The PDK used here is IHP SG13G2 with a modified .lib file: the timing, capacitance and power values were changed, while the .lef, .gds and wire RC files are unchanged. All results below are for the modified .lib, and differ from what the original PDK gives.

[src/rtl/ppb_pkg.sv]
// Shared types and default sizes for the PPB serial link.
package ppb_pkg;

  localparam int unsigned PPB_N_OUT = 120;
  localparam int unsigned PPB_N_IN  = 60;

  typedef enum logic [1:0] {
    StIdle  = 2'd0,
    StLoad  = 2'd1,
    StShift = 2'd2,
    StLatch = 2'd3
  } ppb_state_t;

endpackage

[src/rtl/ppb_clk_div.sv]
// Half-period tick generator: counts 0..CLK_DIV-1 and ticks on the last count.
module ppb_clk_div #(
  parameter int unsigned CLK_DIV = 4
) (
  input  logic clk,
  input  logic reset,
  input  logic clear,
  output logic tick
);

  localparam int unsigned CntW = (CLK_DIV > 1) ? $clog2(CLK_DIV) : 1;
  localparam logic [CntW-1:0] CntMax = CntW'(CLK_DIV - 1);

  logic [CntW-1:0] cnt_q;

  // Free-running divider, held at zero while cleared so a frame starts on a clean phase
  always_ff @(posedge clk) begin
    if (reset || clear) begin
      cnt_q <= '0;
    end else if (cnt_q == CntMax) begin
      cnt_q <= '0;
    end else begin
      cnt_q <= cnt_q + 1'b1;
    end
  end

  assign tick = (cnt_q == CntMax);

endmodule

[src/rtl/ppb_shift_link.sv]
// Frame engine: snapshots device_outputs, shifts it to a 595 chain while
// capturing the 165 chain into device_inputs.
module ppb_shift_link
  import ppb_pkg::*;
#(
  parameter int unsigned N_OUT   = PPB_N_OUT,
  parameter int unsigned N_IN    = PPB_N_IN,
  parameter int unsigned CLK_DIV = 4
) (
  input  logic             clk,
  input  logic             reset,
  input  logic             enable,
  input  logic [0:N_OUT-1] device_outputs,
  output logic [0:N_IN-1]  device_inputs,
  output logic             ser_clk,
  output logic             ser_dout,
  input  logic             ser_din,
  output logic             ser_latch,
  output logic             ser_load_n,
  output logic             busy,
  output logic             frame_done
);

  if (N_IN > N_OUT || N_IN < 2) begin : g_bad_n_in
    $error("ppb_shift_link: N_IN must be in 2..N_OUT");
  end
  if (CLK_DIV < 2) begin : g_bad_clk_div
    $error("ppb_shift_link: CLK_DIV must be at least 2");
  end

  localparam int unsigned CntW = $clog2(N_OUT + 1);
  localparam logic [CntW-1:0] LastBit = CntW'(N_OUT - 1);
  localparam logic [CntW-1:0] InBits  = CntW'(N_IN);

  ppb_state_t       state_q, state_d;
  logic             tick;
  logic             div_clear;
  logic             phase_q;   // 0: low half of ser_clk, 1: high half
  logic             rise_q;    // first cycle with ser_clk high
  logic [CntW-1:0]  bit_cnt_q;
  logic [0:N_OUT-1] out_shift_q;
  logic [0:N_IN-1]  in_shift_q;
  logic             start;
  logic             bit_end;
  logic             last_bit;

  assign div_clear = (state_q == StIdle);
  assign start     = (state_q == StIdle) && enable;
  assign bit_end   = (state_q == StShift) && tick && phase_q;
  assign last_bit  = bit_end && (bit_cnt_q == LastBit);

  ppb_clk_div #(
    .CLK_DIV (CLK_DIV)
  ) u_clk_div (
    .clk   (clk),
    .reset (reset),
    .clear (div_clear),
    .tick  (tick)
  );

  // Next-state decode
  always_comb begin
    state_d = state_q;
    unique case (state_q)
      StIdle:  if (enable)   state_d = StLoad;
      StLoad:  if (tick)     state_d = StShift;
      StShift: if (last_bit) state_d = StLatch;
      StLatch: if (tick)     state_d = StIdle;
      default:               state_d = StIdle;
    endcase
  end

  // State, counters and both shift registers
  always_ff @(posedge clk) begin
    if (reset) begin
      state_q       <= StIdle;
      phase_q       <= 1'b0;
      rise_q        <= 1'b0;
      bit_cnt_q     <= '0;
      out_shift_q   <= '0;
      in_shift_q    <= '0;
      device_inputs <= '0;
    end else begin
      state_q <= state_d;
      rise_q  <= (state_q == StShift) && tick && !phase_q;
      if (start) begin
        out_shift_q <= device_outputs;
        bit_cnt_q   <= '0;
        phase_q     <= 1'b0;
      end else if ((state_q == StShift) && tick) begin
        phase_q <= ~phase_q;
        // Advance the out bit only at the end of the high half so ser_dout
        // changes together with the falling ser_clk.
        if (phase_q) begin
          out_shift_q <= {1'b0, out_shift_q[0:N_OUT-2]};
          bit_cnt_q   <= bit_cnt_q + 1'b1;
        end
      end
      // After N_IN samples, sample k has reached index k; later samples are dropped
      if (rise_q && (bit_cnt_q < InBits)) begin
        in_shift_q <= {in_shift_q[1:N_IN-1], ser_din};
      end
      if (frame_done) begin
        device_inputs <= in_shift_q;
      end
    end
  end

  // Pin decode from registered state
  always_comb begin
    busy       = (state_q != StIdle);
    ser_clk    = (state_q == StShift) && phase_q;
    ser_dout   = (state_q == StShift) ? out_shift_q[N_OUT-1] : 1'b0;
    ser_latch  = (state_q == StLatch);
    ser_load_n = (state_q != StLoad);
    frame_done = (state_q == StLatch) && tick;
  end

endmodule

[config.mk]
export PLATFORM = ihp-sg13g2
export DESIGN_NAME = ppb_shift_link
export DESIGN_NICKNAME = d
export VERILOG_FILES = /design/src/rtl/ppb_pkg.sv /design/src/rtl/ppb_clk_div.sv /design/src/rtl/ppb_shift_link.sv
export SDC_FILE = /design/constraint.sdc
export NUM_CORES = 1
export LEC_CHECK = 0
export BUFFER_PORTS_ARGS = -buffer_cell sg13g2_buf_4
export CAP_MARGIN = 10
export CORE_MARGIN = 17
export CORE_UTILIZATION = 55
export CTS_BUF_LIST = sg13g2_buf_4
export CTS_CLUSTER_DIAMETER = 120
export DETAILED_ROUTE_END_ITERATION = 12
export GPL_TIMING_DRIVEN = 0
export LIB_FILES = /design/modified/sg13g2_stdcell_typ_1p20V_25C.lib
export PLACE_DENSITY = 0.87
export SLEW_MARGIN = 30
export SYNTH_ARGS = -nofsm -noshare
export SYNTH_HDL_FRONTEND = slang
export SYNTH_SLANG_ARGS = --single-unit
export TNS_END_PERCENT = 100
[constraint.sdc]
create_clock -name clk -period 1.6 [get_ports clk]
set_clock_uncertainty 0.15 [all_clocks]
set_input_delay 0.16 -clock clk [delete_from_list [all_inputs] [get_ports clk]]
set_output_delay 0.16 -clock clk [all_outputs]
set_load 0.05 [all_outputs]
[ihp-sg13g2_excerpts/config.mk]
# Excerpt of ihp-sg13g2/config.mk
# A value set with ?= is a default, which the design's own settings replace.
export DONT_USE_CELLS += \
sg13g2_lgcp_1 \
sg13g2_sighold \
sg13g2_slgcp_1 \
sg13g2_dfrbp_2
export MIN_ROUTING_LAYER    ?= Metal2
export MAX_ROUTING_LAYER    ?= Metal5
[ihp-sg13g2_excerpts/tech.lef]
# Excerpt of ihp-sg13g2/lef/sg13g2_tech.lef
LAYER Metal1
  TYPE ROUTING ;
  DIRECTION HORIZONTAL ;
  PITCH 0.42 ;
  WIDTH 0.16 ;
END Metal1
LAYER Metal2
  TYPE ROUTING ;
  DIRECTION VERTICAL ;
  PITCH 0.48 ;
  WIDTH 0.20 ;
END Metal2
LAYER Metal3
  TYPE ROUTING ;
  DIRECTION HORIZONTAL ;
  PITCH 0.42 ;
  WIDTH 0.20 ;
END Metal3
LAYER Metal4
  TYPE ROUTING ;
  DIRECTION VERTICAL ;
  PITCH 0.48 ;
  WIDTH 0.20 ;
END Metal4
LAYER Metal5
  TYPE ROUTING ;
  DIRECTION HORIZONTAL ;
  PITCH 0.42 ;
  WIDTH 0.20 ;
END Metal5
# Excerpt of ihp-sg13g2/lef/sg13g2_stdcell.lef
SITE CoreSite
  CLASS CORE ;
  SIZE 0.48 BY 3.78 ;
END CoreSite
[ihp-sg13g2_excerpts/setRC.tcl]
# Excerpt of ihp-sg13g2/setRC.tcl
# kohm/um and pF/um, for estimates until the routed wires are extracted.
set_layer_rc -layer Metal2 -resistance 2.53519E-03 -capacitance 1.69121E-04
set_layer_rc -layer Metal3 -resistance 1.54329E-03 -capacitance 1.82832E-04
set_layer_rc -layer Metal4 -resistance 6.31424E-04 -capacitance 1.66454E-04
set_layer_rc -layer Metal5 -resistance 6.84051E-04 -capacitance 8.57431E-05
set_wire_rc -signal -resistance 2.07259E-03 -capacitance 1.73072E-04
set_wire_rc -clock -resistance 2.48603E-03 -capacitance 1.44812E-04
[ihp-sg13g2_excerpts/modified/cells.lib]
/* modified .lib (not the original values) */
/* An excerpt, not the whole library; the values are the modified ones that the flow read. Cells:
   for some kinds of gate, the type with the most instances after synthesis of run 1. It also covers
   part of the worst setup path after synthesis of run 1. Delay tables are given for some arcs of
   that path, cut to the rows and columns near its slews and loads. Further tables are examples,
   with their first few index points only. Everything else is left out. */
/* /design/modified/sg13g2_stdcell_typ_1p20V_25C.lib (modified) */
library (sg13g2_stdcell_typ_1p20V_25C) {
  delay_model : table_lookup;
  capacitive_load_unit (1,pf);
  leakage_power_unit : "1pW";
  time_unit : "1ns";
  voltage_unit : "1V";
  nom_voltage : 1.2;
  power_lut_template (POWER_7x7ds1) {
    variable_1 : input_transition_time;
    variable_2 : total_output_net_capacitance;
  }
  lu_table_template (TIMING_DELAY_7x7ds1) {
    variable_1 : input_net_transition;
    variable_2 : total_output_net_capacitance;
  }
  power_lut_template (passive_POWER_7x1ds1) {
    variable_1 : input_transition_time;
  }
  cell (sg13g2_a21oi_1) {
    area : 9.072;
    cell_leakage_power : 156.833;
    pin (Y) {
      direction : "output";
      function : "!((A1*A2)+B1)";
      timing () {
        related_pin : "A1";
        timing_sense : negative_unate;
        timing_type : combinational;
        cell_rise (TIMING_DELAY_7x7ds1) {
          index_1 ("0.0186, 0.0966");
          index_2 ("0.001, 0.0234, 0.039");
          values ( \
            "0.0356518, 0.135814, 0.204239", \
            "0.0552123, 0.160483, 0.22923" \
          );
        }
      }
      internal_power () {
        related_pin : "B1";
        rise_power (POWER_7x7ds1) {
          index_1 ("0.0186, 0.0966, 0.174");
          index_2 ("0.001, 0.0234, 0.039");
          values ( \
            "0.00207249, 0.002486, 0.00244785", \
            "0.00201756, 0.00225601, 0.0023004", \
            "0.00215988, 0.00218527, 0.00224026" \
          );
        }
      }
    }
    pin (A1) {
      direction : "input";
      capacitance : 0.00232072;
    }
    pin (A2) {
      direction : "input";
      capacitance : 0.00234811;
    }
    pin (B1) {
      direction : "input";
      capacitance : 0.00221628;
    }
  }
  cell (sg13g2_and2_1) {
    area : 9.072;
    cell_leakage_power : 104.584;
    pin (X) {
      direction : "output";
      function : "(A*B)";
      timing () {
        related_pin : "B";
        timing_sense : positive_unate;
        timing_type : combinational;
        cell_rise (TIMING_DELAY_7x7ds1) {
          index_1 ("0.0186, 0.0966");
          index_2 ("0.039, 0.0648, 0.108");
          values ( \
            "0.109978, 0.152948, 0.224732", \
            "0.129036, 0.172023, 0.243899" \
          );
        }
      }
    }
    pin (A) {
      direction : "input";
      capacitance : 0.0019832;
    }
    pin (B) {
      direction : "input";
      capacitance : 0.00197817;
    }
  }
  cell (sg13g2_buf_1) {
    area : 7.2576;
    cell_leakage_power : 121.349;
    pin (X) {
      direction : "output";
      function : "A";
    }
    pin (A) {
      direction : "input";
      capacitance : 0.00208232;
    }
  }
  cell (sg13g2_buf_2) {
    area : 9.072;
    pin (X) {
      direction : "output";
      function : "A";
      timing () {
        related_pin : "A";
        timing_sense : positive_unate;
        timing_type : combinational;
        cell_fall (TIMING_DELAY_7x7ds1) {
          index_1 ("0.0186, 0.0966");
          index_2 ("0.001, 0.0468");
          values ( \
            "0.0372391, 0.0747665", \
            "0.0593705, 0.0976909" \
          );
        }
      }
    }
    pin (A) {
      direction : "input";
      capacitance : 0.00240972;
    }
  }
  cell (sg13g2_dfrbpq_1) {
    area : 48.9888;
    cell_leakage_power : 617.724;
    pin (Q) {
      direction : "output";
      function : "IQ";
      timing () {
        related_pin : "CLK";
        timing_sense : non_unate;
        timing_type : rising_edge;
        cell_rise (TIMING_DELAY_7x7ds1) {
          index_1 ("0.0186, 0.0966");
          index_2 ("0.001, 0.0234, 0.039");
          values ( \
            "0.14537, 0.206047, 0.246331", \
            "0.180311, 0.241523, 0.281915" \
          );
        }
      }
    }
    pin (CLK) {
      direction : "input";
      capacitance : 0.00218805;
      internal_power () {
        rise_power (passive_POWER_7x1ds1) {
          index_1 ("0.0186, 0.0966");
          values ( \
            "0.00983165, 0.00948784" \
          );
        }
      }
    }
    pin (D) {
      direction : "input";
      capacitance : 0.0011215;
    }
    pin (RESET_B) {
      direction : "input";
      capacitance : 0.00401846;
    }
    ff (IQ,IQN) {
      clear : "RESET_B'";
      clocked_on : "CLK";
      next_state : "D";
    }
  }
  cell (sg13g2_inv_1) {
    area : 5.4432;
    cell_leakage_power : 42.2121;
    pin (Y) {
      direction : "output";
      function : "!(A)";
    }
    pin (A) {
      direction : "input";
      capacitance : 0.00266673;
    }
  }
  cell (sg13g2_inv_2) {
    area : 7.2576;
    pin (Y) {
      direction : "output";
      function : "!(A)";
      timing () {
        related_pin : "A";
        timing_sense : negative_unate;
        timing_type : combinational;
        cell_rise (TIMING_DELAY_7x7ds1) {
          index_1 ("0.0186, 0.0966, 0.174");
          index_2 ("0.001, 0.0468");
          values ( \
            "0.0168089, 0.079244", \
            "0.0316437, 0.119113", \
            "0.0388469, 0.150499" \
          );
        }
      }
    }
    pin (A) {
      direction : "input";
      capacitance : 0.00527764;
    }
  }
  cell (sg13g2_nand2_1) {
    area : 7.2576;
    cell_leakage_power : 103.994;
    pin (Y) {
      direction : "output";
      function : "!(A*B)";
      timing () {
        related_pin : "B";
        timing_sense : negative_unate;
        timing_type : combinational;
        cell_fall (TIMING_DELAY_7x7ds1) {
          index_1 ("0.0186, 0.0966, 0.174");
          index_2 ("0.001, 0.0234, 0.039");
          values ( \
            "0.024192, 0.0884407, 0.132383", \
            "0.0411891, 0.113891, 0.158374", \
            "0.0510401, 0.135488, 0.182161" \
          );
        }
      }
      internal_power () {
        related_pin : "B";
        rise_power (POWER_7x7ds1) {
          index_1 ("0.0186, 0.0966, 0.174");
          index_2 ("0.001, 0.0234");
          values ( \
            "0.00136189, 0.00146489", \
            "0.00125538, 0.00136985", \
            "0.0013366, 0.0013268" \
          );
        }
      }
    }
    pin (A) {
      direction : "input";
      capacitance : 0.00222217;
    }
    pin (B) {
      direction : "input";
      capacitance : 0.00229315;
    }
  }
  cell (sg13g2_nor2_1) {
    area : 7.2576;
    cell_leakage_power : 74.6312;
    pin (Y) {
      direction : "output";
      function : "!(A+B)";
      timing () {
        related_pin : "A";
        timing_sense : negative_unate;
        timing_type : combinational;
        cell_rise (TIMING_DELAY_7x7ds1) {
          index_1 ("0.0186, 0.0966");
          index_2 ("0.001, 0.0234");
          values ( \
            "0.0335583, 0.138334", \
            "0.0524885, 0.163232" \
          );
        }
      }
    }
    pin (A) {
      direction : "input";
      capacitance : 0.00218929;
    }
    pin (B) {
      direction : "input";
      capacitance : 0.00210172;
    }
  }
  cell (sg13g2_or2_1) {
    area : 9.072;
    cell_leakage_power : 153.959;
    pin (X) {
      direction : "output";
      function : "(A+B)";
      timing () {
        related_pin : "A";
        timing_sense : positive_unate;
        timing_type : combinational;
        cell_rise (TIMING_DELAY_7x7ds1) {
          index_1 ("0.0186, 0.0966");
          index_2 ("0.001, 0.0234");
          values ( \
            "0.038893, 0.0844153", \
            "0.064536, 0.110419" \
          );
        }
      }
    }
    pin (A) {
      direction : "input";
      capacitance : 0.0017775;
    }
    pin (B) {
      direction : "input";
      capacitance : 0.00165393;
    }
  }
  cell (sg13g2_tiehi) {
    area : 7.2576;
    cell_leakage_power : 44.7109;
    pin (L_HI) {
      direction : "output";
      function : "1";
    }
  }
  cell (sg13g2_xnor2_1) {
    area : 14.5152;
    cell_leakage_power : 151.918;
    pin (Y) {
      direction : "output";
      function : "!(A^B)";
      timing () {
        related_pin : "A";
        timing_sense : non_unate;
        timing_type : combinational;
        cell_rise (TIMING_DELAY_7x7ds1) {
          index_1 ("0.0186, 0.0966, 0.174");
          index_2 ("0.001, 0.0234, 0.039");
          values ( \
            "0.0451488, 0.154724, 0.229368", \
            "0.0680084, 0.181424, 0.25637", \
            "0.0822092, 0.204485, 0.280078" \
          );
        }
      }
    }
    pin (A) {
      direction : "input";
      capacitance : 0.00382282;
    }
    pin (B) {
      direction : "input";
      capacitance : 0.00346005;
    }
  }
}
The following results are with the modified .lib, not the original.
After elaboration in Yosys (flattened, before gate mapping)
Index checks and enable logic that the tools add are counted.
{"block": "word_totals", "reg_bits": 253, "romBits": 0, "latch_bits": 0, "ram_bits": 0, "memories": 0}
{"block": "op_classes", "n_eq_ne": 10, "shift": 0, "div": 0, "bitwise_logic": 1, "mul": 0, "order_cmp": 1, "mux": 9, "reduce_logical": 19, "add_sub_neg": 2}
{"cell": "$mux 120", "n": 3}
{"cell": "$logic_and 1x1->1", "n": 8}
{"cell": "$mux 2", "n": 4}
{"cell": "$pmux 2 s4", "n": 1}
{"cell": "$add 7x1->7 const B", "n": 1}
{"cell": "$eq 7x7->1 const B", "n": 1}
{"cell": "$lt 7x6->1 const B", "n": 1}
{"cell": "$eq 2x2->1 const B", "n": 3}
{"cell": "$ne 2x2->1 const B", "n": 3}
{"cell": "$reduce_bool 2->1", "n": 3}
{"cell": "$ne 2x1->1 const B", "n": 2}
{"cell": "$reduce_and 2->1", "n": 2}
{"cell": "$reduce_and 4->1", "n": 1}
{"cell": "$reduce_or 2->1", "n": 2}
{"cell": "$add 2x1->2 const B", "n": 1}
{"cell": "$eq 2x1->1 const B", "n": 1}
{"cell": "$logic_not 2->1", "n": 1}
{"cell": "$logic_not 1->1", "n": 1}
{"cell": "$logic_or 1x1->1", "n": 1}
{"cell": "$mux 1", "n": 1}
{"cell": "$not 1->1", "n": 1}

Depth between registers and ports, before layout
Gate-level depths: netlist of run 1.
{"block": "logic_depth", "ltp_word": 6, "ltp_mapped": 9, "depth_no_buf": 5}

Hierarchy
From an unflattened synthesis of run 1, not the netlist that was laid out.
{"block": "hier_totals", "hier_cells": 1281, "hier_area_um2": 21716.6}
{"module": "ppb_shift_link", "cells_each": 1274, "instances": 1, "area_each_um2": 21562.3}
{"module": "ppb_clk_div", "cells_each": 7, "instances": 1, "area_each_um2": 154.2}

Worst setup path before layout of run 1
No wires, ideal clock.
{"block": "synth_timing", "path_type": "reg2reg", "startpoint": "reg state_q[1]", "endpoint": "reg device_inputs[10] in the netlist's numbering", "required_time_ps": 1339, "synth_period_minus_slack_ps": 924, "n_path_buf": 3, "setup_ps": 111, "arrival_time_ps": 663, "setup_slack_ps": 676, "stages_incl_launch_ff": 9, "cell_sequence": "dfrbpq_1 -> buf_8 -> and2_1 -> nand2_1 -> buf_2 -> inv_2 -> buf_2 -> nand2_1 -> a21oi_1"}
{"block": "synth_between", "elab_chain_cells": 2}
{"element": "start, declared", "line_no": "ppb_shift_link.sv:35", "rtl": "ppb_state_t state_q, state_d;"}
{"element": "start signal, assigned", "line_no": "ppb_shift_link.sv:76", "rtl": "state_q <= StIdle;"}
{"element": "start signal, assigned", "line_no": "ppb_shift_link.sv:84", "rtl": "state_q <= state_d;"}
{"element": "$eq 2x2->1"}
{"element": "net ser_latch", "line_no": "ppb_shift_link.sv:18", "rtl": "output logic ser_latch,"}
{"element": "$logic_and 1x1->1", "line_no": "ppb_shift_link.sv:116", "rtl": "frame_done = (state_q == StLatch) && tick;"}
{"element": "net frame_done", "line_no": "ppb_shift_link.sv:21", "rtl": "output logic frame_done"}
{"element": "end signal, assigned", "line_no": "ppb_shift_link.sv:104", "rtl": "device_inputs <= in_shift_q;"}
{"element": "end, declared", "line_no": "ppb_shift_link.sv:14", "rtl": "output logic [0:N_IN-1] device_inputs,"}
The timed path passes the listed nets, and every way through them passes these cells.
A chain may end at the register's enable or synchronous reset.

Worst setup path after layout of run 1
{"block": "layout_timing", "startpoint": "reg state_q[0]", "endpoint": "reg out_shift_q[65] in the netlist's numbering"}
{"block": "layout_between", "elab_chain_cells": 4}
{"element": "$eq 2x2->1 or $logic_not 2->1 (tied branches)", "line_no": "ppb_shift_link.sv:90, ppb_shift_link.sv:48"}
{"element": "$logic_and 1x1->1 (on tied branches)", "line_no": "ppb_shift_link.sv:90, ppb_shift_link.sv:48"}
{"element": "$reduce_bool 2->1 (no source line)"}
{"element": "$reduce_and 2->1 (no source line)"}
{"element": "end signal, assigned", "line_no": "ppb_shift_link.sv:87", "rtl": "out_shift_q <= device_outputs;"}
{"element": "end signal, assigned", "line_no": "ppb_shift_link.sv:95", "rtl": "out_shift_q <= {1'b0, out_shift_q[0:N_OUT-2]};"}
{"element": "end, declared", "line_no": "ppb_shift_link.sv:41", "rtl": "logic [0:N_OUT-1] out_shift_q;"}
Several ways; a longest one is shown, not always the timed one.

Use of the excerpt's cells after synthesis of run 1
{"cell": "nand2_1", "n": 358, "total_area_um2": 2598.2}
{"cell": "dfrbpq_1", "n": 253, "total_area_um2": 12394.2}
{"cell": "a21oi_1", "n": 142, "total_area_um2": 1288.2}
{"cell": "inv_1", "n": 115, "total_area_um2": 626.0}
{"cell": "buf_1", "n": 46, "total_area_um2": 333.8}
{"cell": "buf_2", "n": 32, "total_area_um2": 290.3}
{"cell": "nor2_1", "n": 19, "total_area_um2": 137.9}
{"cell": "and2_1", "n": 13, "total_area_um2": 117.9}
{"cell": "xnor2_1", "n": 9, "total_area_um2": 130.6}
{"cell": "or2_1", "n": 1, "total_area_um2": 9.1}
{"cell": "inv_2", "n": 1, "total_area_um2": 7.3}
{"cell": "tiehi", "n": 1, "total_area_um2": 7.3}
{"cell": "types not in the excerpt (16)", "n": 282, "total_area_um2": 4370.9}
{"cell": "all cells", "n": 1272, "total_area_um2": 22311.7}

Cell delays on the worst setup path before layout of run 1
No wires, ideal clock.
{"block": "synth_path_start", "path_type": "reg2reg", "launch_clock_arrival_ns": 0.0000}
{"cell": "dfrbpq_1", "pins": "CLK->Q", "edges": "rise->rise", "in_slew_ns": 0.0000, "load_pF": 0.0080, "cell_delay_ns": 0.1560, "t_out_ns": 0.1560}
{"cell": "buf_8", "pins": "A->X", "edges": "rise->rise", "in_slew_ns": 0.0410, "load_pF": 0.0183, "cell_delay_ns": 0.0449, "t_out_ns": 0.2008}
{"cell": "and2_1", "pins": "B->X", "edges": "rise->rise", "in_slew_ns": 0.0145, "load_pF": 0.0524, "cell_delay_ns": 0.1313, "t_out_ns": 0.3321}
{"cell": "nand2_1", "pins": "B->Y", "edges": "rise->fall", "in_slew_ns": 0.1327, "load_pF": 0.0024, "cell_delay_ns": 0.0506, "t_out_ns": 0.3827}
{"cell": "buf_2", "pins": "A->X", "edges": "fall->fall", "in_slew_ns": 0.0275, "load_pF": 0.0175, "cell_delay_ns": 0.0533, "t_out_ns": 0.4360}
{"cell": "inv_2", "pins": "A->Y", "edges": "fall->rise", "in_slew_ns": 0.0243, "load_pF": 0.0171, "cell_delay_ns": 0.0405, "t_out_ns": 0.4765}
{"cell": "buf_2", "pins": "A->X", "edges": "rise->rise", "in_slew_ns": 0.0400, "load_pF": 0.0715, "cell_delay_ns": 0.1045, "t_out_ns": 0.5810}
{"cell": "nand2_1", "pins": "B->Y", "edges": "rise->fall", "in_slew_ns": 0.0939, "load_pF": 0.0023, "cell_delay_ns": 0.0449, "t_out_ns": 0.6259}
{"cell": "a21oi_1", "pins": "A1->Y", "edges": "fall->rise", "in_slew_ns": 0.0239, "load_pF": 0.0011, "cell_delay_ns": 0.0375, "t_out_ns": 0.6634}
{"block": "synth_path_end", "arrival_time_ns": 0.6634, "required_time_ns": 1.3390, "setup_slack_ns": 0.6756}

The following results are with the modified .lib, not the original.
==> results of run 1 <==
## worst min-delay path by stage
stage                                      to  cells past startpoint
4_1_cts          out_shift_q[70]$_SDFFE_PP0P_                      4
2_1_floorplan   device_inputs[0]$_SDFFE_PP0P_                      2
3_5_place_dp      out_shift_q[9]$_SDFFE_PP0P_                      2
5_1_grt        device_inputs[58]$_SDFFE_PP0P_                      4
6_report       device_inputs[59]$_SDFFE_PP0P_                      4
3_3_place_gp      out_shift_q[0]$_SDFFE_PP0P_                      2
## state kept, by name (all words and copies together), names as in the netlist
signal and flops:
in_shift_q 60, bit_cnt_q 7, rise_q 1, u_clk_div.cnt_q 2
phase_q 1, out_shift_q 120, device_inputs 60, state_q 2
## area by class of cell
class,instances,area [um2]
repair buffers,415,5480
clock inverters,1,7.26
inverters,116,633
multi-input cells,786,7670
tie cells,253,1840
plain buffers,116,1610
flip-flops and latches,253,12400
clock buffers,41,595
fillers,1564,9310
## power groups by stage
stage | logic (uW) | registers, uW | clock network [uW]
2_1_floorplan | 384 | 8020 | 0
3_3_place_gp | 594 | 8040 | 0
4_1_cts | 777 | 7990 | 1790
5_1_grt | 933 | 8010 | 2040
6_report | 844 | 8000 | 1800
3_5_place_dp | 653 | 8050 | 0
## synth_stat cells, types with 6 or more instances
library cell | number | area share
sg13g2_a21oi_1 | 142 | 0.058
sg13g2_a21oi_2 | 90 | 0.059
sg13g2_a221oi_1 | 119 | 0.077
sg13g2_and2_1 | 13 | 0.0053
sg13g2_buf_1 | 46 | 0.015
sg13g2_buf_16 | 10 | 0.020
sg13g2_buf_2 | 32 | 0.013
sg13g2_buf_4 | 14 | 0.0091
sg13g2_buf_8 | 14 | 0.015
sg13g2_dfrbpq_1 | 253 | 0.56
sg13g2_inv_1 | 115 | 0.028
sg13g2_nand2_1 | 358 | 0.12
sg13g2_nor2_1 | 19 | 0.0062
sg13g2_nor3_1 | 13 | 0.0053
sg13g2_nor4_1 | 6 | 0.0029
sg13g2_xnor2_1 | 9 | 0.0059
## cells by family after synthesis
group | count (synthesis) | synth area share
buf+inv | 232 | 0.101
xor+xnor | 10 | 0.00651
simple gates | 424 | 0.143
other cells | 1 | 0.000325
compound gates | 352 | 0.194
flops | 253 | 0.556
## worst min-delay path, delay by kind of cell
kind	cells	cell delay (ns)
buffers and inverters	3	0.18
AO/OA/AOI/OAI	1	0.02
## metrics by stage
step | instance area, um2 | cells
6_report | 30200 | 1981
2_1_floorplan | 24100 | 1524
3_5_place_dp | 27600 | 1817
3_3_place_gp | 26900 | 1712
4_1_cts | 30200 | 1981
5_1_grt | 30200 | 1981
## metal layers
layer / track usage / wire length (um) / share of wire / vias up
Metal1: - / - / - / 5673
Metal2: 0.340 / 28800 / 0.54 / 5332
Metal3: 0.171 / 20600 / 0.39 / 491
Metal4: 0.00790 / 3410 / 0.064 / 4
Metal5: 0 / 9 / 0.00017 / -
==> impl_summary.log, run 1 <==
[metrics] Int Pwr: 8800 uW
[metrics] f_max: 654 MHz
[metrics] Power Density: 352 nW/um2
[metrics] ant diodes: 0
[metrics] CP Data Required Time: 1.51 ns
[metrics] Initial DRC Count: 949
[metrics] measured slew at the worst slew-check pin: 0.386 ns
[metrics] relative contribution of sequential cells to total power: 0.752
[metrics] area of the core: 39500 um2
[metrics] CTS tree: built
[metrics] via count of the first global-routing pass: 11600
[metrics] Post-DRT Antenna Nets: 0
[metrics] R2R setup slack: 0.07 ns
[metrics] switching power total: 1840 uW
[metrics] initial antenna violation count: 0
[metrics] first-pass GRT wire length: 81600 um
[metrics] routability cong.: 0.549
[metrics] total global routing overflow: 0
[metrics] gate count after technology mapping: 1272
[metrics] portion of total power attributed to the clock network: 0.169
[metrics] starting density of the core: 0.564
[metrics] standard cell with the maximum stage delay on the critical path: sg13g2_buf_1
[metrics] number of nets at the end of the flow: 2106
[metrics] average routed wire per standard cell: 26.7 um
[metrics] number of buffers added for setup after CTS: 0
[metrics] share of the cycle needed by the critical path after routing: 0.955
[metrics] relative slew slack: 0.846
[metrics] GRT Total Usage: 0.125
[metrics] sequential area share after synthesis: 0.556
[metrics] final core utilization: 0.765
[metrics] arrival time worst endpoint: 1.44 ns
[metrics] sum of net half-perimeters after detailed placement: 36500 um
[metrics] number of hold-repair buffers added at the cts stage: 122
[metrics] buffer depth of the longest clock path: 3
[metrics] last element of the critical path: out_shift_q[65]$_SDFFE_PP0P_
[metrics] root buffer selected by CTS: sg13g2_buf_4
[metrics] top flip-flop cell by instance count after synthesis: sg13g2_dfrbpq_1
[metrics] worst setup path startpoint: state_q[0]$_SDFFE_PP0P_
[metrics] Max Transition Viols Final: 0
[metrics] Avg Synthesized Cell Area: 17.5 um2
[metrics] CTS sink count: 253
[metrics] CTS resizes: 0
[metrics] post-detailed-route via-to-cell ratio: 5.81
[metrics] overall power after layout: 10600 uW
[metrics] hold crit path type: input pin to flip-flop
[metrics] inserted tap cell count: 0
[metrics] number of max-fanout violations in the final report: 0
[metrics] leakage component of the power: 0.794 uW
[metrics] Final Setup Violations: 0
[metrics] detailed-route DRC error count: 0
[metrics] clk slew on worst S/H paths: 0.04 ns
[metrics] number of core rows: 52
[metrics] family with the most delay on the worst path: buffers and inverters
[metrics] run status: complete, no violations
[metrics] aggregate routed wire length: 52900 um
[metrics] max cap viols: 0
[metrics] Switching Share: 0.173
[metrics] die extent in y: 235 um
[metrics] number of warnings printed during yosys synthesis: 1
[metrics] worst setup slack after placement: 0.148 ns
[metrics] number of top-level pins: 190
[metrics] Yosys reg bits: 253
[metrics] Synth Cell Area: 22300 um2
[metrics] Hold Fails Final Rpt: 0
[metrics] worst vdd ir: 6920 uV
[metrics] crit path max fanout: 8
[metrics] kind of end point of the critical path: flip-flop
[metrics] depth of the worst register-to-register path: 11
[metrics] Reg-to-Reg End: out_shift_q[65]$_SDFFE_PP0P_
[metrics] Worst path depth: 11
[metrics] reg2reg start: state_q[0]$_SDFFE_PP0P_
[metrics] CTS H-Tree Depth: 3
[metrics] combinational cell fraction of total power: 0.079
[metrics] CP cell instances: buf_8 -> nand3b_1 -> buf_4 -> nor2_2 -> buf_8 -> buf_16 -> buf_1 -> buf_16 -> buf_1 -> a21oi_2 -> a221oi_1
[metrics] area growth from synthesis to final layout: 35.5%
[metrics] number of buffers and inverters on the critical path: 7
[metrics] unrepaired setup endpoints after global routing: false
[metrics] share of cells above drive strength 1: 0.198
[metrics] later-pin clock latency in the skew report: 0.21 ns
[metrics] overall die width: 235 um
[metrics] kind of start point of the critical path: flip-flop
[metrics] number of buffers created by CTS: 41
[metrics] port buffer count: 188
[metrics] number of library cell types mapped by synthesis: 28
[metrics] post-layout minimum cycle time: 1.53 ns
[metrics] total negative slack for setup checks: 0 ns
[metrics] total die area: 55400 um2
[metrics] minimum setup slack in the final design: 0.0720 ns
[metrics] overall via count from detail_route: 11500
[metrics] hold wc startpoint: reset
[metrics] first-pass iteration count of the detailed router: 5
[metrics] most common cell after layout, fill and taps aside: sg13g2_nand2_1
[metrics] Post-Route Hold Slack: 0.0388 ns
[metrics] largest net degree at the start of global routing: 9
[metrics] Worst Setup Path Type: flip-flop to flip-flop
[metrics] most used cells in the layout excluding fill and tap cells: sg13g2_nand2_1 (358), sg13g2_dfrbpq_1 (253), sg13g2_tiehi (253)
[metrics] Crit path largest cell delay: 0.29 ns
Power figures use the tool's default switching activity.
==> run 2, diff against run 1 <==
==> constraint.sdc (replaced) <==
create_clock -name clk -period 1.6 [get_ports clk]
set_clock_uncertainty 0.15 [all_clocks]
set_input_delay 0.48 -clock clk [delete_from_list [all_inputs] [get_ports clk]]
set_output_delay 0.48 -clock clk [all_outputs]
set_load 0.05 [all_outputs]
The following results are with the modified .lib, not the original.
==> run 2 against run 1 <==
Against the previous run: register-to-register slack improved by 0.07 ns; clock power down 2%; count of clock-buffer cells in the layout unchanged; fmax is 2.7% higher; first-iteration DRC count down 30%; die area unchanged; utilization fell by 5.0 points.
==> impl_summary.log, run 2 (synthesis gave the netlist of run 1 again) <==
[metrics] sum of net half-perimeters after detailed placement: 36500 um (unchanged)
[metrics] R2R setup slack: 0.14 ns (+0.07 ns)
[metrics] area growth from synthesis to final layout: 26.6%
[metrics] clk slew on worst S/H paths: 0.03 ns (about the same)
[metrics] overall die width: 235 um (unchanged)
[metrics] root buffer selected by CTS: sg13g2_buf_4
[metrics] total negative slack for setup checks: 0 ns (unchanged)
[metrics] number of buffers created by CTS: 41 (unchanged)
[metrics] Post-Route Hold Slack: 0.0973 ns (+0.0585 ns)
[metrics] later-pin clock latency in the skew report: 0.21 ns (about the same)
[metrics] f_max: 672 MHz (+2.7%)
[metrics] area of the core: 39500 um2 (unchanged)
[metrics] Final Setup Violations: 0 (unchanged)
[metrics] CP Data Required Time: 0.97 ns (-0.54 ns)
[metrics] detailed-route DRC error count: 0 (unchanged)
[metrics] initial antenna violation count: 0 (unchanged)
[metrics] ant diodes: 0 (unchanged)
[metrics] buffer depth of the longest clock path: 3 (unchanged)
[metrics] share of the cycle needed by the critical path after routing: 0.930 (-0.0252)
[metrics] relative slew slack: 0.849 (+0.00242)
[metrics] CTS H-Tree Depth: 3 (unchanged)
[metrics] final core utilization: 0.714 (-0.0503)
[metrics] total global routing overflow: 0 (unchanged)
[metrics] aggregate routed wire length: 45600 um (-14%)
[metrics] via count of the first global-routing pass: 10800 (-6.9%)
[metrics] leakage component of the power: 0.821 uW (+3.4%)
[metrics] largest reg by FF count: out_shift_q
[metrics] die extent in y: 235 um (unchanged)
[metrics] largest net degree at the start of global routing: 9 (unchanged)
[metrics] crit path max fanout: 8 (unchanged)
[metrics] Hold Fails Final Rpt: 0 (unchanged)
[metrics] CTS resizes: 0 (unchanged)
[metrics] most common cell after layout, fill and taps aside: sg13g2_nand2_1
[metrics] leading registers by flop count: out_shift_q x120, device_inputs x60, in_shift_q x60
[metrics] measured slew at the worst slew-check pin: 0.379 ns (-0.00606 ns)
[metrics] Power Density: 369 nW/um2 (+4.8%)
[metrics] number of top-level pins: 190 (unchanged)
[metrics] number of core rows: 52 (unchanged)
[metrics] inserted tap cell count: 0 (unchanged)
[metrics] run status: complete, no violations
[metrics] starting density of the core: 0.564 (unchanged)
[metrics] first-pass GRT wire length: 71300 um (-13%)
[metrics] kind of start point of the critical path: flip-flop
[metrics] Initial DRC Count: 662 (-30%)
[metrics] hold crit path type: flip-flop to flip-flop
[metrics] max cap viols: 0 (unchanged)
[metrics] average routed wire per standard cell: 24.5 um (-8.1%)
[metrics] share of cells above drive strength 1: 0.212 (+0.0136)
[metrics] Post-DRT Antenna Nets: 0 (unchanged)
[metrics] number of hold-repair buffers added at the cts stage: 0 (-100%)
[metrics] Worst Setup Path Type: flip-flop to primary output
[metrics] number of buffers added for setup after CTS: 0 (unchanged)
[metrics] layout filler cell count: 1827 (+17%)
[metrics] max reg flops: 120 (unchanged)
[metrics] worst vdd ir: 6070 uV (-12%)
[metrics] CTS tree: built
[metrics] Max Transition Viols Final: 0 (unchanged)
[metrics] number of nets at the end of the flow: 1984 (-5.8%)
[metrics] CTS sink count: 253 (unchanged)
[metrics] first-pass iteration count of the detailed router: 5 (unchanged)
[metrics] arrival time worst endpoint: 0.86 ns (-0.58 ns)
[metrics] most used cells in the layout excluding fill and tap cells: sg13g2_nand2_1 (358), sg13g2_dfrbpq_1 (253), sg13g2_tiehi (253)
[metrics] overall via count from detail_route: 10300 (-10%)
[metrics] port buffer count: 188 (unchanged)
[metrics] post-layout minimum cycle time: 1.49 ns (-0.0402 ns)
[metrics] unrepaired setup endpoints after global routing: false
[metrics] total die area: 55400 um2 (unchanged)
[metrics] kind of end point of the critical path: primary output
[metrics] GRT Total Usage: 0.108 (-0.0174)
[metrics] number of max-fanout violations in the final report: 0 (unchanged)
[metrics] post-detailed-route via-to-cell ratio: 5.54 (-4.5%)
[metrics] routability cong.: 0.549 (unchanged)
## run 2: cell type report
| class | count | area [um2] | area share |
|---|---|---|---|
| inverter | 116 | 637 | 0.0226 |
| timing repair buffer | 293 | 3490 | 0.124 |
| buffer | 116 | 1610 | 0.0571 |
| sequential | 253 | 12400 | 0.439 |
| clock inverter | 1 | 7.26 | 0.000257 |
| tie | 253 | 1840 | 0.0650 |
| multi-input combinational | 786 | 7670 | 0.271 |
| clock buffer | 41 | 595 | 0.0211 |
## run 2: report_power, final
| part | total (uW) | switching, uW | internal (uW) |
|---|---|---|---|
| registers | 7990 | 89.7 | 7900 |
| clock network | 1760 | 1220 | 544 |
| logic | 674 | 408 | 265 |
| total | 10400 | 1720 | 8710 |
## run 2: worst paths after layout
path	start	to	depth (start not counted)
min reg2reg	device_inputs[43]$_SDFFE_PP0P_	device_inputs[43]$_SDFFE_PP0P_	2
max	state_q[0]$_SDFFE_PP0P_	frame_done	8
min	device_inputs[43]$_SDFFE_PP0P_	device_inputs[43]$_SDFFE_PP0P_	2
max reg2reg	state_q[0]$_SDFFE_PP0P_	out_shift_q[104]$_SDFFE_PP0P_	11
## run 2: worst max-delay path, cell delays in order (launching register included)
cell,delay [ns]
sg13g2_dfrbpq_1,0.17
sg13g2_buf_8,0.05
sg13g2_and2_1,0.05
sg13g2_nand2_1,0.03
sg13g2_buf_2,0.08
sg13g2_inv_4,0.06
sg13g2_buf_2,0.06
sg13g2_buf_2,0.07
sg13g2_buf_4,0.08
## run 2: per-layer routing
| metal | vias up | routed length [um] | part of all wire | global-route usage |
|---|---|---|---|---|
| Metal4 | 3 | 1230 | 0.027 | 0.00203 |
| Metal1 | 5421 | - | - | - |
| Metal5 | - | 12 | 0.00026 | 0 |
| Metal2 | 4642 | 25300 | 0.55 | 0.279 |
| Metal3 | 237 | 19100 | 0.42 | 0.162 |
## run 2: stage by stage
step                area, um2  std cells  setup slack (ns)  power, uW
finish                  28200       1859             0.112      10400
global route            28200       1859            0.0254      10800
CTS                     28200       1859           0.00651      10400
detailed placement      27600       1817            0.0735       8710
global placement        26900       1712             0.315       8640
floorplan               24100       1524             0.389       8400
==> run 3, diff against run 2 <==
--- a/config.mk
+++ b/config.mk
@@ -14,7 +14,7 @@
 export DETAILED_ROUTE_END_ITERATION = 12
 export GPL_TIMING_DRIVEN = 0
 export LIB_FILES = /design/modified/sg13g2_stdcell_typ_1p20V_25C.lib
-export PLACE_DENSITY = 0.87
+export PLACE_DENSITY = 0.82
 export SLEW_MARGIN = 30
 export SYNTH_ARGS = -nofsm -noshare
 export SYNTH_HDL_FRONTEND = slang
The following results are with the modified .lib, not the original.
==> run 3 against run 2 <==
Against the previous run: clock power about the same; routed wire length shrank 2.8%; via count grew 0.77%; critical endpoint unchanged; largest power group unchanged; combinational power fell by 0.6%; count of clock-buffer cells in the layout is the same; total power down 0.11%.
==> impl_summary.log, run 3 (synthesis gave the netlist of run 1 again) <==
[metrics] worst setup path startpoint: state_q[0]$_SDFFE_PP0P_
[metrics] area of the core: 39500 um2 (unchanged)
[metrics] number of buffers created by CTS: 41 (unchanged)
[metrics] Crit path largest cell delay: 0.18 ns (about the same)
[metrics] post-layout minimum cycle time: 1.49 ns (+0.00424 ns)
[metrics] unrepaired setup endpoints after global routing: false
[metrics] CTS H-Tree Depth: 3 (unchanged)
[metrics] share of cells above drive strength 1: 0.212 (unchanged)
[metrics] family with the most delay on the worst path: buffers and inverters
[metrics] ant diodes: 0 (unchanged)
[metrics] reg2reg start: state_q[0]$_SDFFE_PP0P_
[metrics] number of buffers and inverters on the critical path: 6 (unchanged)
[metrics] f_max: 670 MHz (-0.28%)
[metrics] CP Data Required Time: 0.97 ns (about the same)
[metrics] buffer depth of the longest clock path: 3 (unchanged)
[metrics] starting density of the core: 0.564 (unchanged)
[metrics] inserted tap cell count: 0 (unchanged)
[metrics] CTS tree: built
[metrics] Initial DRC Count: 710 (+7.3%)
[metrics] final core utilization: 0.714 (unchanged)
[metrics] depth of the worst register-to-register path: 11 (unchanged)
[metrics] overall power after layout: 10400 uW (-0.11%)
[metrics] most used cells in the layout excluding fill and tap cells: sg13g2_nand2_1 (358), sg13g2_dfrbpq_1 (253), sg13g2_tiehi (253)
[metrics] standard cell with the maximum stage delay on the critical path: sg13g2_dfrbpq_1
[metrics] overall via count from detail_route: 10400 (+0.77%)
[metrics] total negative slack for setup checks: 0 ns (unchanged)
[metrics] Final Setup Violations: 0 (unchanged)
[metrics] via count of the first global-routing pass: 10800 (+0.53%)
[metrics] measured slew at the worst slew-check pin: 0.376 ns (-0.00347 ns)
[metrics] Worst path depth: 8 (unchanged)
[metrics] average routed wire per standard cell: 23.8 um (-2.8%)
[metrics] minimum setup slack in the final design: 0.108 ns (-0.00424 ns)
[metrics] sum of net half-perimeters after detailed placement: 35900 um (-1.6%)
[metrics] kind of end point of the critical path: primary output
[metrics] Max Transition Viols Final: 0 (unchanged)
[metrics] CP cell instances: buf_8 -> and2_1 -> nand2_1 -> buf_2 -> inv_4 -> buf_2 -> buf_2 -> buf_4
[metrics] later-pin clock latency in the skew report: 0.21 ns (about the same)
[metrics] leakage component of the power: 0.822 uW (+0.11%)
[metrics] arrival time worst endpoint: 0.86 ns (about the same)
[metrics] max cap viols: 0 (unchanged)
[metrics] largest net degree at the start of global routing: 9 (unchanged)
[metrics] worst vdd ir: 9600 uV (+58%)
[metrics] die extent in y: 235 um (unchanged)
[metrics] overall die width: 235 um (unchanged)
[metrics] total global routing overflow: 0 (unchanged)
[metrics] GRT Total Usage: 0.107 (-0.000903)
[metrics] number of max-fanout violations in the final report: 0 (unchanged)
[metrics] detailed-route DRC error count: 0 (unchanged)
[metrics] first-pass iteration count of the detailed router: 5 (unchanged)
[metrics] worst setup slack after placement: 0.105 ns (+0.0311 ns)
[metrics] number of buffers added for setup after CTS: 0 (unchanged)
[metrics] CTS sink count: 253 (unchanged)
[metrics] number of nets at the end of the flow: 1984 (unchanged)
[metrics] clk slew on worst S/H paths: 0.03 ns (about the same)
[metrics] relative slew slack: 0.850 (+0.00138)
[metrics] last element of the critical path: frame_done
[metrics] most common cell after layout, fill and taps aside: sg13g2_nand2_1
[metrics] crit path max fanout: 8 (unchanged)
[metrics] Power Density: 369 nW/um2 (-0.11%)
[metrics] Worst Setup Path Type: flip-flop to primary output
[metrics] R2R setup slack: 0.15 ns (about the same)
[metrics] initial antenna violation count: 0 (unchanged)
[metrics] post-detailed-route via-to-cell ratio: 5.58 (+0.77%)
[metrics] routability cong.: 0.534 (-2.6%)
[metrics] first-pass GRT wire length: 70700 um (-0.87%)
[metrics] hold crit path type: flip-flop to flip-flop
[metrics] root buffer selected by CTS: sg13g2_buf_4
[metrics] total die area: 55400 um2 (unchanged)
[metrics] share of the cycle needed by the critical path after routing: 0.933 (+0.00265)
[metrics] number of top-level pins: 190 (unchanged)
[metrics] largest reg by FF count: out_shift_q
[metrics] leading registers by flop count: out_shift_q x120, device_inputs x60, in_shift_q x60
[metrics] kind of start point of the critical path: flip-flop
[metrics] Hold Fails Final Rpt: 0 (unchanged)
[metrics] area growth from synthesis to final layout: 26.6% (unchanged)
[metrics] number of core rows: 52 (unchanged)
[metrics] Post-DRT Antenna Nets: 0 (unchanged)
[metrics] cell with the most instances on the worst path: sg13g2_buf_2
[metrics] Reg-to-Reg End: out_shift_q[80]$_SDFFE_PP0P_
[metrics] port buffer count: 188 (unchanged)
[metrics] max reg flops: 120 (unchanged)
[metrics] run status: complete, no violations
[metrics] aggregate routed wire length: 44300 um (-2.8%)
## run 3: cell counts in the layout (fill, tap and decap cells not counted)
No cell type changed its count.
## run 3: worst min path at each step
stage,from,end,slack [ns],depth (start not counted)
floorplan,in_shift_q[0]$_SDFFE_PP0P_,device_inputs[0]$_SDFFE_PP0P_,0.08,2
global placement,out_shift_q[0]$_SDFFE_PP0P_,out_shift_q[0]$_SDFFE_PP0P_,0.09,2
detailed placement,out_shift_q[0]$_SDFFE_PP0P_,out_shift_q[0]$_SDFFE_PP0P_,0.09,2
CTS,out_shift_q[0]$_SDFFE_PP0P_,out_shift_q[0]$_SDFFE_PP0P_,0.1,2
global route,device_inputs[0]$_SDFFE_PP0P_,device_inputs[0]$_SDFFE_PP0P_,0.11,2
finish,out_shift_q[0]$_SDFFE_PP0P_,out_shift_q[0]$_SDFFE_PP0P_,0.1,2
## run 3: layout make-up
type                       instances  area, um2
timing repair buffer             293       3490
multi-input combinational        786       7670
clock inverter                     1       7.26
tie                              253       1840
fill                            1813      11300
inverter                         116        637
buffer                           116       1610
clock buffer                      41        595
sequential                       253      12400
## run 3: power breakdown
part           total, uW  internal (uW)  switching (uW)
sequential          7990           7900            87.7
clock               1760            544            1210
combinational        670            265             405
## run 3: worst min-delay path, stage by stage, from the launching register on
cell	delay, ns
sg13g2_dfrbpq_1	0.16
sg13g2_nand3_1	0.02
sg13g2_a21oi_1	0.03
## run 3: through the flow
stage          instance area (um2)  hold WS, ns  cells
3_5_place_dp                 27600       0.0912   1817
4_1_cts                      28200       0.0972   1859
6_report                     28200       0.0966   1859
3_3_place_gp                 26900       0.0877   1712
2_1_floorplan                24100       0.0755   1524
5_1_grt                      28200        0.108   1859
## run 3: per-layer routing
| layer | global-route usage | wire length, um | up-vias |
|---|---|---|---|
| Metal5 | 0 | 2 | - |
| Metal4 | 0.00329 | 1580 | 2 |
| Metal3 | 0.167 | 19100 | 265 |
| Metal2 | 0.267 | 23600 | 4684 |
| Metal1 | - | - | 5431 |
## run 3: timing repair
action                     CTS  global route
hold buffers                 0             0
setup endpoints to repair    0             1
resized for setup            0             2
